===== config.mk =====
export PLATFORM = ihp-sg13g2
export DESIGN_NAME = bmm150_ctrl
export DESIGN_NICKNAME = d
export VERILOG_FILES = /design/src/rtl/bmm150_ctrl.sv
export SDC_FILE = /design/constraint.sdc
export NUM_CORES = 1
export LEC_CHECK = 0
export ABC_CLOCK_PERIOD_IN_PS = 2100
export BUFFER_PORTS_ARGS = -buffer_cell sg13g2_buf_2
export CAP_MARGIN = 20
export CORE_AREA = 20 20 219 202
export CTS_CLUSTER_DIAMETER = 100
export DETAILED_ROUTE_END_ITERATION = 10
export DIE_AREA = 0 0 239 222
export PLACE_DENSITY = 0.86
export SLEW_MARGIN = 20
export SYNTH_ARGS = -nofsm -noshare
export SYNTH_HDL_FRONTEND = slang
export SYNTH_SLANG_ARGS = --single-unit
export TNS_END_PERCENT = 10

===== constraint.sdc =====
create_clock -name clk -period 2.1 [get_ports clk]
set_clock_uncertainty 0.1 [all_clocks]
set_input_delay 0.21 -clock clk [delete_from_list [all_inputs] [get_ports clk]]
set_output_delay 0.21 -clock clk [all_outputs]
set_load 0.01 [all_outputs]

===== src/rtl/bmm150_ctrl.sv =====
// bmm150_ctrl: sequencer for the BMM150 SPI master.
// Powers the sensor up, checks the chip ID, programs normal mode, then reads
// registers 0x42..0x49 every SAMPLE_CYC cycles and publishes X/Y/Z/RHALL.
// Optional feature macro: BMM150_DRDY_CHECK_EN. When it is defined, a burst is
// published only if the DRDY bit (b6[0]) is set.
module bmm150_ctrl #(
    parameter int unsigned CLK_HZ      = 50_000_000,
    parameter int unsigned POWERUP_CYC = CLK_HZ / 1000 * 3,
    parameter int unsigned SAMPLE_CYC  = CLK_HZ / 10,
    parameter int unsigned TIMEOUT_CYC = CLK_HZ / 5000,
    parameter logic [2:0]  ODR         = 3'b000
) (
    input  logic        clk,
    input  logic        rst,
    input  logic        run,
    output logic        spi_enable,
    output logic        spi_start,
    output logic        spi_rw,
    output logic [6:0]  spi_reg_addr,
    output logic [7:0]  spi_tx_data,
    input  logic [7:0]  spi_rx_data,
    input  logic        spi_busy,
    input  logic        spi_done,
    output logic [12:0] mag_x,
    output logic [12:0] mag_y,
    output logic [14:0] mag_z,
    output logic [13:0] rhall,
    output logic        sample_valid,
    output logic        init_done,
    output logic        err,
    output logic [1:0]  err_code
);

    typedef enum logic [3:0] {
        StIdle, StPwrWr, StPwrWait, StIdRd, StModeWr, StRunWait, StBurst, StPublish, StError
    } state_e;

    typedef enum logic [1:0] {TxIdle, TxIssue, TxWaitDone, TxWaitIdle} tx_e;

    state_e      state_q, state_d;
    tx_e         tx_q, tx_d;
    logic [2:0]  idx_q, idx_d;
    logic        done_q;
    logic [31:0] pw_cnt_q, pw_cnt_d;
    logic [31:0] per_cnt_q, per_cnt_d;
    logic [31:0] to_cnt_q, to_cnt_d;
    logic        rw_q, rw_d;
    logic [6:0]  addr_q, addr_d;
    logic [7:0]  wdata_q, wdata_d;
    logic [7:0]  rx_q, rx_d;
    logic [7:0]  bytes_q [8];
    logic [7:0]  bytes_d [8];
    logic [12:0] mag_x_q, mag_x_d, mag_y_q, mag_y_d;
    logic [14:0] mag_z_q, mag_z_d;
    logic [13:0] rhall_q, rhall_d;
    logic        valid_q, valid_d;
    logic        init_q, init_d;
    logic        err_q, err_d;
    logic [1:0]  code_q, code_d;

    logic done_rise, tx_end, tx_state, drdy_ok;

    assign done_rise = spi_done && !done_q;
    assign tx_end    = (tx_q == TxWaitIdle) && !spi_busy;
    assign tx_state  = (state_q == StPwrWr) || (state_q == StIdRd) ||
                       (state_q == StModeWr) || (state_q == StBurst);

`ifdef BMM150_DRDY_CHECK_EN
    assign drdy_ok = bytes_q[6][0];
`else
    assign drdy_ok = 1'b1;
`endif

    // Status and fraction bits that never reach an output.
    logic unused_lsbs;
    assign unused_lsbs = ^{bytes_q[0][2:0], bytes_q[2][2:0], bytes_q[4][0], bytes_q[6][1:0]};

    // Next-state logic for the main FSM, the transaction sub-FSM and all counters.
    always_comb begin
        state_d   = state_q;
        tx_d      = tx_q;
        idx_d     = idx_q;
        pw_cnt_d  = 32'd0;
        per_cnt_d = (per_cnt_q != 32'd0) ? per_cnt_q - 32'd1 : 32'd0;
        to_cnt_d  = (tx_q == TxWaitDone) ? to_cnt_q + 32'd1 : 32'd0;
        rw_d      = rw_q;
        addr_d    = addr_q;
        wdata_d   = wdata_q;
        rx_d      = rx_q;
        bytes_d   = bytes_q;
        mag_x_d   = mag_x_q;
        mag_y_d   = mag_y_q;
        mag_z_d   = mag_z_q;
        rhall_d   = rhall_q;
        valid_d   = 1'b0;
        init_d    = init_q;
        err_d     = err_q;
        code_d    = code_q;

        // Transaction sub-FSM; only leaves TxIdle inside a state that owns an access.
        if (tx_state) begin
            unique case (tx_q)
                TxIdle: begin
                    tx_d = TxIssue;
                    case (state_q)
                        StPwrWr: begin
                            rw_d = 1'b0; addr_d = 7'h4B; wdata_d = 8'h01;
                        end
                        StIdRd: begin
                            rw_d = 1'b1; addr_d = 7'h40; wdata_d = 8'h00;
                        end
                        StModeWr: begin
                            rw_d = 1'b0; addr_d = 7'h4C; wdata_d = {2'b00, ODR, 3'b000};
                        end
                        default: begin
                            rw_d = 1'b1; addr_d = 7'h42 + {4'd0, idx_q}; wdata_d = 8'h00;
                        end
                    endcase
                end
                TxIssue:    if (!spi_busy) tx_d = TxWaitDone;
                TxWaitDone: begin
                    if (done_rise) begin
                        tx_d = TxWaitIdle;
                        rx_d = spi_rx_data;
                        if (state_q == StBurst) bytes_d[idx_q] = spi_rx_data;
                    end
                end
                TxWaitIdle: if (!spi_busy) tx_d = TxIdle;
            endcase
        end

        unique case (state_q)
            StIdle:    if (run) state_d = StPwrWr;
            StPwrWr:   if (tx_end) state_d = run ? StPwrWait : StIdle;
            StPwrWait: begin
                if (!run) begin
                    state_d = StIdle;
                end else if (pw_cnt_q + 32'd1 >= POWERUP_CYC) begin
                    state_d = StIdRd;
                end else begin
                    pw_cnt_d = pw_cnt_q + 32'd1;
                end
            end
            StIdRd: begin
                if (tx_end) begin
                    if (!run) begin
                        state_d = StIdle;
                    end else if (rx_q != 8'h32) begin
                        state_d = StError;
                        err_d   = 1'b1;
                        code_d  = 2'b01;
                    end else begin
                        state_d = StModeWr;
                    end
                end
            end
            StModeWr: begin
                if (tx_end) begin
                    state_d = run ? StRunWait : StIdle;
                    init_d  = 1'b1;
                end
            end
            StRunWait: begin
                if (!run) begin
                    state_d = StIdle;
                end else if (per_cnt_q == 32'd0) begin
                    state_d   = StBurst;
                    per_cnt_d = SAMPLE_CYC - 32'd1;
                    idx_d     = 3'd0;
                end
            end
            StBurst: begin
                if (tx_end) begin
                    if (!run) begin
                        state_d = StIdle;
                    end else if (idx_q == 3'd7) begin
                        state_d = StPublish;
                        if (drdy_ok) begin
                            valid_d = 1'b1;
                            mag_x_d = {bytes_q[1], bytes_q[0][7:3]};
                            mag_y_d = {bytes_q[3], bytes_q[2][7:3]};
                            mag_z_d = {bytes_q[5], bytes_q[4][7:1]};
                            rhall_d = {bytes_q[7], bytes_q[6][7:2]};
                        end
                    end else begin
                        // Chain straight into the next read without a setup cycle.
                        idx_d  = idx_q + 3'd1;
                        tx_d   = TxIssue;
                        addr_d = 7'h43 + {4'd0, idx_q};
                    end
                end
            end
            StPublish: state_d = run ? StRunWait : StIdle;
            StError:   if (!run) state_d = StIdle;
            default:   state_d = StIdle;
        endcase

        // Nothing issued yet, so a dropped run can abandon the access at once.
        if (tx_state && (tx_q == TxIdle) && !run) state_d = StIdle;

        if ((tx_q == TxWaitDone) && !done_rise && (to_cnt_q + 32'd1 >= TIMEOUT_CYC)) begin
            state_d = StError;
            err_d   = 1'b1;
            code_d  = 2'b10;
        end

        if (state_d == StIdle) begin
            init_d = 1'b0;
            err_d  = 1'b0;
            code_d = 2'b00;
        end

        if (state_d != state_q) tx_d = TxIdle;
    end

    // State and datapath registers with synchronous reset.
    always_ff @(posedge clk) begin
        if (rst) begin
            state_q   <= StIdle;
            tx_q      <= TxIdle;
            idx_q     <= 3'd0;
            done_q    <= 1'b0;
            pw_cnt_q  <= 32'd0;
            per_cnt_q <= 32'd0;
            to_cnt_q  <= 32'd0;
            rw_q      <= 1'b0;
            addr_q    <= 7'd0;
            wdata_q   <= 8'd0;
            rx_q      <= 8'd0;
            bytes_q   <= '{default: 8'd0};
            mag_x_q   <= 13'd0;
            mag_y_q   <= 13'd0;
            mag_z_q   <= 15'd0;
            rhall_q   <= 14'd0;
            valid_q   <= 1'b0;
            init_q    <= 1'b0;
            err_q     <= 1'b0;
            code_q    <= 2'b00;
        end else begin
            state_q   <= state_d;
            tx_q      <= tx_d;
            idx_q     <= idx_d;
            done_q    <= spi_done;
            pw_cnt_q  <= pw_cnt_d;
            per_cnt_q <= per_cnt_d;
            to_cnt_q  <= to_cnt_d;
            rw_q      <= rw_d;
            addr_q    <= addr_d;
            wdata_q   <= wdata_d;
            rx_q      <= rx_d;
            bytes_q   <= bytes_d;
            mag_x_q   <= mag_x_d;
            mag_y_q   <= mag_y_d;
            mag_z_q   <= mag_z_d;
            rhall_q   <= rhall_d;
            valid_q   <= valid_d;
            init_q    <= init_d;
            err_q     <= err_d;
            code_q    <= code_d;
        end
    end

    assign spi_enable   = (state_q != StIdle) && (state_q != StError);
    assign spi_start    = (tx_q == TxIssue) && !spi_busy;
    assign spi_rw       = rw_q;
    assign spi_reg_addr = addr_q;
    assign spi_tx_data  = wdata_q;
    assign mag_x        = mag_x_q;
    assign mag_y        = mag_y_q;
    assign mag_z        = mag_z_q;
    assign rhall        = rhall_q;
    assign sample_valid = valid_q;
    assign init_done    = init_q;
    assign err          = err_q;
    assign err_code     = code_q;

endmodule


==> impl_metrics.toml, run 1 <==
[outcome]
outcome = "completed"

[layout]
design_area_mm2 = 0.0251
mostFrequentLayoutCells = "273 x nand2_1, 238 x dfrbpq_1, 238 x tiehi, 140 x a21oi_1, 133 x nor2_1"
regArea_mm2 = 0.0117
multi_input_area_mm2 = 0.00819
antennaDiodeCount = 0
nFillCells = 1530
final_common_cell = "nand2_1"
drive_above_1_share = 0.0899
fin_util = 0.710
fin_nets = 1648
area_delta_synth_final_pct = 21.0

[sta]
fmax_mhz = 510
hold_slack_ns = 0.00932
maxSlewHeadroom = 0.814
tns_ns = 0
drv_fanout = 0
drv_slew = 0
tightest_slew_ns = 0.467
hold_viol_final = 0
period_needed_ns = 1.96
finalSetupViolations = 0
timing.final.crit_share = 0.933

[worst_setup_path]
path_max_fanout = 6
start_kind = "register"
arrival_ns = 2.04
crit_path_end_kind = "register"
cp.required_ns = 2.18
path_class = "reg2reg"

[logic_synthesis]
synth_simple_gate_area_frac = 0.247
synth_cells = 1256
yosys_warnings = 1
synth_comb_area_leader = "simple AND/OR/NAND/NOR gates"
yosys.area_share.xor_xnor = 0.0455
yosysSeqAreaShare = 0.563
synth_cell_type_count = 35
muxShareOfSynthArea = 0.00525
syn_avg_cell_area_um2 = 16.5
syn_area_mm2 = 0.0207
synth_seq_cells = 238
synth_compound_area_frac = 0.0966

[floorplan]
die_h_um = 222
die_w_um = 239
io_pins = 91
placeableCoreArea_mm2 = 0.0353
core.rowCount = 47
n_tap_cell = 0
start_util = 0.587
dieArea_mm2 = 0.0531

[grt]
grt_pass1_vias = 9295
gr-total-overflow = 0
grt_use_total = 0.0926
grt_pass1_wl_um = 59500
grt_start_max_net_pins = 9
antenna_found_initial = 0

[pwr]
p_int_mw = 9.42
p_clk_frac = 0.336
power_density_mw_per_mm2 = 456
p_seq_frac = 0.580
pwr-share-comb = 0.084
swShare = 0.177
ir_worst_vdd_v = 0.0112
finalPower_mw = 11.4
power_switching_mw = 2.03
p_leak_nw = 788

[cts]
cts_buffer_depth = 3
cts.sinks = 238
cts_tree = "done"
h-tree-depth = 3
cts-root-buf = "buf_8"
clk_pin_slew_ns = 0.03
insertion_delay_ns = 0.29
cts_inserted_buffers = 39

[route]
wl_metal2_um = 20500
remaining_drc_errors = 0
num_vias = 9356
viasPerCell = 5.72
drt-pass1-iter-count = 5
ant_nets = 0
metal4_length_um = 1460
wl_per_cell_um = 23.0
drtIter0Drc = 458
dr_wl_metal3_um = 15700
wirelength_um = 37700

[placed_design]
dpl_cell_area_mm2 = 0.0232
portBuffers = 83
dp_hpwl_um = 28300
gp_congestion = 0.503

[run]
cap_violations = 0

[min_path]
hold_class = "in2reg"
==> cell families after synthesis <==
kind of cell | count (synthesis)
AOI/OAI and AO/OA | 209
other | 2
xor gates and xnor gates | 65
and+or+nand+nor | 615
muxes | 6
buffers and inverters | 121
DFF | 238
==> through the flow <==
step           worst slack, ns  cells
6_report                 0.141   1636
3_3_place_gp             0.220   1580
2_1_floorplan            0.227   1513
5_1_grt                -0.0165   1636
3_5_place_dp            0.0844   1580
4_1_cts                 0.0624   1626
==> cell type report <==
| type | instances | area share |
|---|---|---|
| multi-input combinational | 895 | 0.327 |
| clock inverter | 1 | 0.000289 |
| timing repair buffer | 184 | 0.0630 |
| inverter | 18 | 0.00391 |
| tie | 259 | 0.0750 |
| clock buffer | 41 | 0.0663 |
| sequential | 238 | 0.465 |
==> path summary, 6_finish.rpt <==
check                           cells past startpoint               to            start  slack (ns)
worst max register to register                     11          tx_q[0]      to_cnt_q[0]        0.14
worst min-delay path                                2  spi_reg_addr[0]              rst       0.009
worst max-delay path                               11          tx_q[0]      to_cnt_q[0]        0.14
worst min register to register                      1  spi_reg_addr[5]  spi_reg_addr[5]        0.17
==> critical path, stage by stage (launching register included) <==
cell	delay (ns)
dfrbpq_1	0.25
nand4_1	0.20
nor3_2	0.17
buf_1	0.17
a21o_1	0.13
a221oi_1	0.07
buf_2	0.11
buf_1	0.10
a21oi_2	0.13
nand3b_1	0.11
a221oi_1	0.19
and2_1	0.12
==> synth_stat cells (all sizes together) <==
library cell	instances	share of area
a21o	8	0.0050
a21oi	141	0.062
a221oi	11	0.0077
a22oi	6	0.0031
and2	17	0.0074
and3	8	0.0049
and4	6	0.0042
buf	103	0.037
dfrbpq	238	0.56
inv	18	0.0047
mux2	6	0.0053
nand2	274	0.096
nand2b	21	0.0092
nand3	23	0.010
nand3b	8	0.0049
nand4	22	0.012
nor2	133	0.047
nor2b	24	0.011
nor3	30	0.014
nor4	23	0.014
o21ai	43	0.019
or2	12	0.0053
or3	8	0.0049
or4	6	0.0042
tiehi	1	0.00035
tielo	1	0.00035
xnor2	34	0.024
xor2	31	0.022
==> sequential cells by signal (all words and copies together), names as in the netlist <==
| signal | cells |
|---|---|
| mag_y | 13 |
| bytes_q | 55 |
| spi_reg_addr | 7 |
| mag_x | 13 |
| spi_rw | 1 |
| rx_q | 8 |
| idx_q | 3 |
| pw_cnt_q | 32 |
| init_done | 1 |
| spi_tx_data | 1 |
| err | 1 |
| mag_z | 15 |
| done_q | 1 |
| rhall | 14 |
| to_cnt_q | 32 |
| tx_q | 2 |
| err_code | 2 |
| sample_valid | 1 |
| state_q | 4 |
| per_cnt_q | 32 |
==> power by group through the flow <==
stage | Sequential, mW | Combinational [mW] | Clock, mW
final | 6.64 | 0.961 | 3.85
after global routing | 6.66 | 1.09 | 4.03
after CTS | 6.64 | 0.941 | 3.87
after detailed placement | 6.68 | 0.924 | 0
after global placement | 6.67 | 0.885 | 0
after floorplan | 6.64 | 0.734 | 0
==> repair_timing <==
action                                 CTS  global route
setup buffers                            0            10
endpoints found under the hold margin    4             0
resized for setup                        0             3
setup endpoints to repair                0            25
hold buffers                             4             0
==> per-layer routing <==
metal	share of wire	vias to the layer above	GRT usage
Metal1	-	4866	-
Metal2	0.54	4214	0.244
Metal3	0.42	266	0.139
Metal4	0.039	10	0.00134
Metal5	0.00095	-	0
No activity file was read; power rests on OpenSTA's default activity.
==> run 2: changes to the inputs <==
Settings changed: SETUP_SLACK_MARGIN set to 0.4.
==> run 2 against run 1 <==
Net effect: worst hold slack gained 0.019 ns; first-iteration DRC count grew 24%; wire length grew 7.1%; largest cell class unchanged; sequential power is essentially flat; combinational power grew 6%; maximum frequency grew 0.90%; clock power is essentially flat.
==> impl_metrics.toml, run 2 (synthesis gave the netlist of run 1 again) <==
[pwr]
pwr-share-comb = 0.089
swShare = 0.178
power_density_mw_per_mm2 = 441
p_leak_nw = 729
p_seq_frac = 0.578
p_clk_frac = 0.333
p_int_mw = 9.47
ir_worst_vdd_v = 0.00867
finalPower_mw = 11.5
power_switching_mw = 2.04

[sta]
drv_fanout = 0
timing.final.crit_share = 0.925
maxSlewHeadroom = 0.832
rsz0062_at_grt = "true"
drv_slew = 0
finalSetupViolations = 0
fmax_mhz = 515
hold_slack_ns = 0.0279
hold_viol_final = 0
tightest_slew_ns = 0.422
period_needed_ns = 1.94
tns_ns = 0
worst_slack_ns = 0.158

[placed_design]
placed_cells = 1581
gp_congestion = 0.514
dp_hpwl_um = 28100
dpl_cell_area_mm2 = 0.0233
pre_cts_slack_ns = 0.0795
portBuffers = 83

[worst_setup_path]
worstPathCellList = "nand4_1, buf_2, nor3_2, buf_2, nand4_1, a221oi_1, a21o_2, buf_1, nand2_1, a221oi_1, and2_1"
crit_path_top_delay_cell = "a221oi_1"
cp_slowest_stage_delay_ns = 0.22
path_class = "reg2reg"
path_max_fanout = 4
start_kind = "register"
crit_path_end_kind = "register"
cp.required_ns = 2.18
arrival_ns = 2.02

[cts]
cts-root-buf = "buf_8"
cts_inserted_buffers = 39
cts.sinks = 238
cts_buffer_depth = 3
cts_tree = "done"
insertion_delay_ns = 0.29
clk_pin_slew_ns = 0.03
h-tree-depth = 3

[floorplan]
n_tap_cell = 0
die_h_um = 222
start_util = 0.587
core.rowCount = 47
io_pins = 91
placeableCoreArea_mm2 = 0.0353
dieArea_mm2 = 0.0531
die_w_um = 239

[layout]
regArea_mm2 = 0.0117
area_delta_synth_final_pct = 26.1
instances_no_fill = 1732
nFillCells = 1507
mostFrequentLayoutCells = "271 x nand2_1, 238 x tiehi, 201 x dfrbpq_1, 159 x buf_1, 138 x a21oi_1"
drive_above_1_share = 0.136
fin_nets = 1744
antennaDiodeCount = 0
design_area_mm2 = 0.0261
top_register = "bytes_q"
final_common_cell = "nand2_1"
multi_input_area_mm2 = 0.00834
fin_util = 0.740
largest_reg_flops = 55

[route]
ant_nets = 0
num_vias = 9815
remaining_drc_errors = 0
wirelength_um = 40400
wl_per_cell_um = 23.3
viasPerCell = 5.67
drtIter0Drc = 568
drt-pass1-iter-count = 5

[grt]
antenna_found_initial = 0
grt_start_max_net_pins = 9
grt_pass1_wl_um = 62300
grt_pass1_vias = 9679
gr-total-overflow = 0
grt_use_total = 0.0973

[min_path]
hold_class = "in2reg"

[outcome]
outcome = "completed"

[run]
cap_violations = 0
## run 2: cell types whose count changed in the layout (fill, tap and decap cells not counted), moves of 3 or more
cell	previous run	this run
buf_1	84	159
buf_2	93	106
buf_4	1	6
buf_8	11	14
dfrbpq_1	238	201
dfrbpq_2	0	37
nor2_1	133	116
nor2_2	0	17
nor4_1	20	14
nor4_2	3	9
## run 2: cell type report
cell class / instances / share of cell area
Multi-Input combinational cell: 895 / 0.319
Tie cell: 259 / 0.0719
Clock inverter: 1 / 0.000278
Clock buffer: 41 / 0.0637
Sequential cell: 238 / 0.449
Inverter: 18 / 0.00375
Timing Repair Buffer: 280 / 0.0924
## run 2: worst paths after layout
kind	startpoint	to	slack [ns]	cells past startpoint
worst max register to register	to_cnt_q[11]	tx_q[0]	0.16	11
worst min register to register	spi_reg_addr[5]	spi_reg_addr[5]	0.17	1
worst min-delay path	spi_rx_data[3]	bytes_q[51]	0.03	3
worst max-delay path	to_cnt_q[11]	tx_q[0]	0.16	11
## run 2: worst max-delay path: cells and delay by family (launching register included)
family	cells	cell delay, ns
buffers and inverters	3	0.32
flip-flops	1	0.19
AO/OA/AOI/OAI	3	0.61
AND/OR/NAND/NOR	5	0.60
## run 2: layer usage
| layer | GRT usage | routed length (um) | share of wire | vias to the layer above |
|---|---|---|---|---|
| Metal5 | 0 | 45 | 0.0011 | - |
| Metal4 | 0.00710 | 2450 | 0.061 | 4 |
| Metal3 | 0.141 | 16200 | 0.40 | 360 |
| Metal2 | 0.256 | 21700 | 0.54 | 4397 |
| Metal1 | - | - | - | 5054 |
## run 2: power groups by stage
stage	clock network, mW	logic (mW)	registers, mW
final	3.84	1.02	6.66
after floorplan	0	0.734	6.64
after global placement	0	0.878	6.67
after global routing	4.03	1.14	6.68
after detailed placement	0	0.913	6.69
after CTS	3.87	0.953	6.64
## run 2: what timing repair did
action	in CTS	in global routing
endpoints found under the hold margin	3	0
setup endpoints to repair	110	152
pin swaps	43	34
setup buffers	72	34
hold buffers	3	0
gates resized for setup	51	31
==> run 3: changes to the inputs <==
Settings changed: CORE_AREA 20 20 219 202 to 20 20 287 157, DIE_AREA 0 0 239 222 to 0 0 307 177.
==> run 3 against run 2 <==
Net effect: cell count decreased by 1.6%; largest cell class unchanged; via count increased by 1.6%; sequential share of layout area increased by 0.23 points; highest routed layer unchanged; count of clock-buffer cells in the layout unchanged; worst setup slack improved by 0.045 ns; die area increased by 2.4%; sequential cell count unchanged; design area decreased by 0.59%; sequential power about the same; critical path depth increased by 1; global-route usage decreased by 0.57 points.
==> impl_metrics.toml, run 3 (synthesis gave the netlist of run 1 again) <==
[route]
wl_per_cell_um = 23.7
drt-pass1-iter-count = 5
drtIter0Drc = 667
remaining_drc_errors = 0
metal4_length_um = 2600
wl_metal2_um = 23200
wirelength_um = 40400
ant_nets = 0
num_vias = 9969
dr_wl_metal3_um = 14500
viasPerCell = 5.85

[cts]
cts_inserted_buffers = 39
cts-root-buf = "buf_8"
h-tree-depth = 3
clk_pin_slew_ns = 0.03
cts_tree = "done"
cts.sinks = 238
cts_buffer_depth = 3
insertion_delay_ns = 0.29

[worst_setup_path]
timing.rr.end = "tx_q[1]"
cp.required_ns = 2.17
path_class = "reg2reg"
path_max_fanout = 5
worstPathCellList = "nand4_1, buf_4, buf_1, nor4_2, a22oi_1, a221oi_1, buf_2, buf_1, a21oi_2, a221oi_1, a221oi_1, and2_1"
start_kind = "register"
r2r_start = "to_cnt_q[1]"
cp_slowest_stage_delay_ns = 0.23
crit_path_end_kind = "register"
cpMostUsedCell = "a221oi_1"
ff2ff_path_depth = 12
r2r_setup_slack_ns = 0.20
crit_path_top_delay_cell = "nor4_2"
crit_end = "tx_q[1]"
arrival_ns = 1.96
cp-startpoint = "to_cnt_q[1]"

[placed_design]
gp_congestion = 0.460
pre_cts_slack_ns = -0.0302
portBuffers = 83
placed_cells = 1581
dp_hpwl_um = 27100
dpl_cell_area_mm2 = 0.0233

[sta]
finalSetupViolations = 0
drv_fanout = 0
maxSlewHeadroom = 0.807
worst_slack_ns = 0.203
tightest_slew_ns = 0.485
hold_viol_final = 0
timing.final.crit_share = 0.903
rsz0062_at_grt = "true"
drv_slew = 0
period_needed_ns = 1.90
fmax_mhz = 527

[floorplan]
n_tap_cell = 0
start_util = 0.588
die_h_um = 177
die_w_um = 307
placeableCoreArea_mm2 = 0.0352
dieArea_mm2 = 0.0543
io_pins = 91
core.rowCount = 35

[layout]
drive_above_1_share = 0.136
final_common_cell = "nand2_1"
nFillCells = 1433
multi_input_area_mm2 = 0.00835
regArea_mm2 = 0.0117
fin_nets = 1717
largest_reg_flops = 55
area_delta_synth_final_pct = 25.4
instances_no_fill = 1705
design_area_mm2 = 0.0260
antennaDiodeCount = 0
top_register = "bytes_q"
mostFrequentLayoutCells = "272 x nand2_1, 238 x tiehi, 206 x dfrbpq_1, 137 x a21oi_1, 133 x buf_1"

[grt]
gr-total-overflow = 0
grt_pass1_wl_um = 61100
antenna_found_initial = 0
grt_pass1_vias = 9436
grt_start_max_net_pins = 9
grt_use_total = 0.0916

[run]
cap_violations = 0

[min_path]
hold_class = "in2reg"

[pwr]
ir_worst_vdd_v = 0.00922
p_leak_nw = 753
power_density_mw_per_mm2 = 441

[outcome]
outcome = "completed"
[run 3: cell count changes in the layout (fill, tap and decap cells not counted), moves of 2 or more]
cell and change:
buf_1 -26, dfrbpq_1 +5, buf_4 +3, dfrbpq_2 -5, buf_8 +2, buf_2 -6
[run 3: power breakdown]
group / internal, mW / switching (mW)
Sequential: 6.50 / 0.134
Combinational: 0.408 / 0.573
Clock: 2.53 / 1.32
[run 3: layout make-up]
type,instances,area share
clock inverter,1,0.000279
inverter,18,0.00377
tie,259,0.0724
multi-input combinational,895,0.321
clock buffer,41,0.0640
timing repair buffer,253,0.0871
sequential,238,0.451
[run 3: critical path, delay by kind of cell (launching register included)]
kind / cells / cell delay [ns]
compound gates: 5 / 0.56
simple gates: 3 / 0.46
buf+inv: 4 / 0.45
flops: 1 / 0.22
[run 3: how the worst min path moves through the flow]
stage | cells after the start | slack, ns | startpoint | to
final | 3 | 0.02 | spi_rx_data[6] | rx_q[6]
after global routing | 3 | 0.009 | spi_rx_data[6] | rx_q[6]
after CTS | 3 | 0.0003 | spi_rx_data[6] | rx_q[6]
after detailed placement | 1 | 0.16 | spi_reg_addr[4] | spi_reg_addr[4]
after global placement | 1 | 0.16 | spi_reg_addr[4] | spi_reg_addr[4]
after floorplan | 2 | 0.17 | per_cnt_q[31] | per_cnt_q[31]
[run 3: through the flow]
step                      utilization  power (mW)  hold WS [ns]  setup TNS (ns)
final                           0.737        11.5        0.0196               0
after global routing            0.737        11.8       0.00889               0
after CTS                       0.724        11.5      0.000334               0
after detailed placement        0.661        7.59         0.163         -0.0557
after global placement          0.661        7.54         0.163               0
after floorplan                     -        7.37         0.166               0
[run 3: timing repair]
action                                 in CTS  in global routing
endpoints found under the hold margin       2                  1
gates resized for setup                    39                 43
pin swaps                                  35                 34
setup endpoints to repair                 148                163
setup buffers                              43                 36
hold buffers                                2                  1
[run 3: metal layers]
layer	GRT usage	vias up	part of all wire
Metal3	0.118	424	0.36
Metal4	0.00409	6	0.064
Metal5	0	-	0.0014
Metal1	-	5000	-
Metal2	0.261	4539	0.57
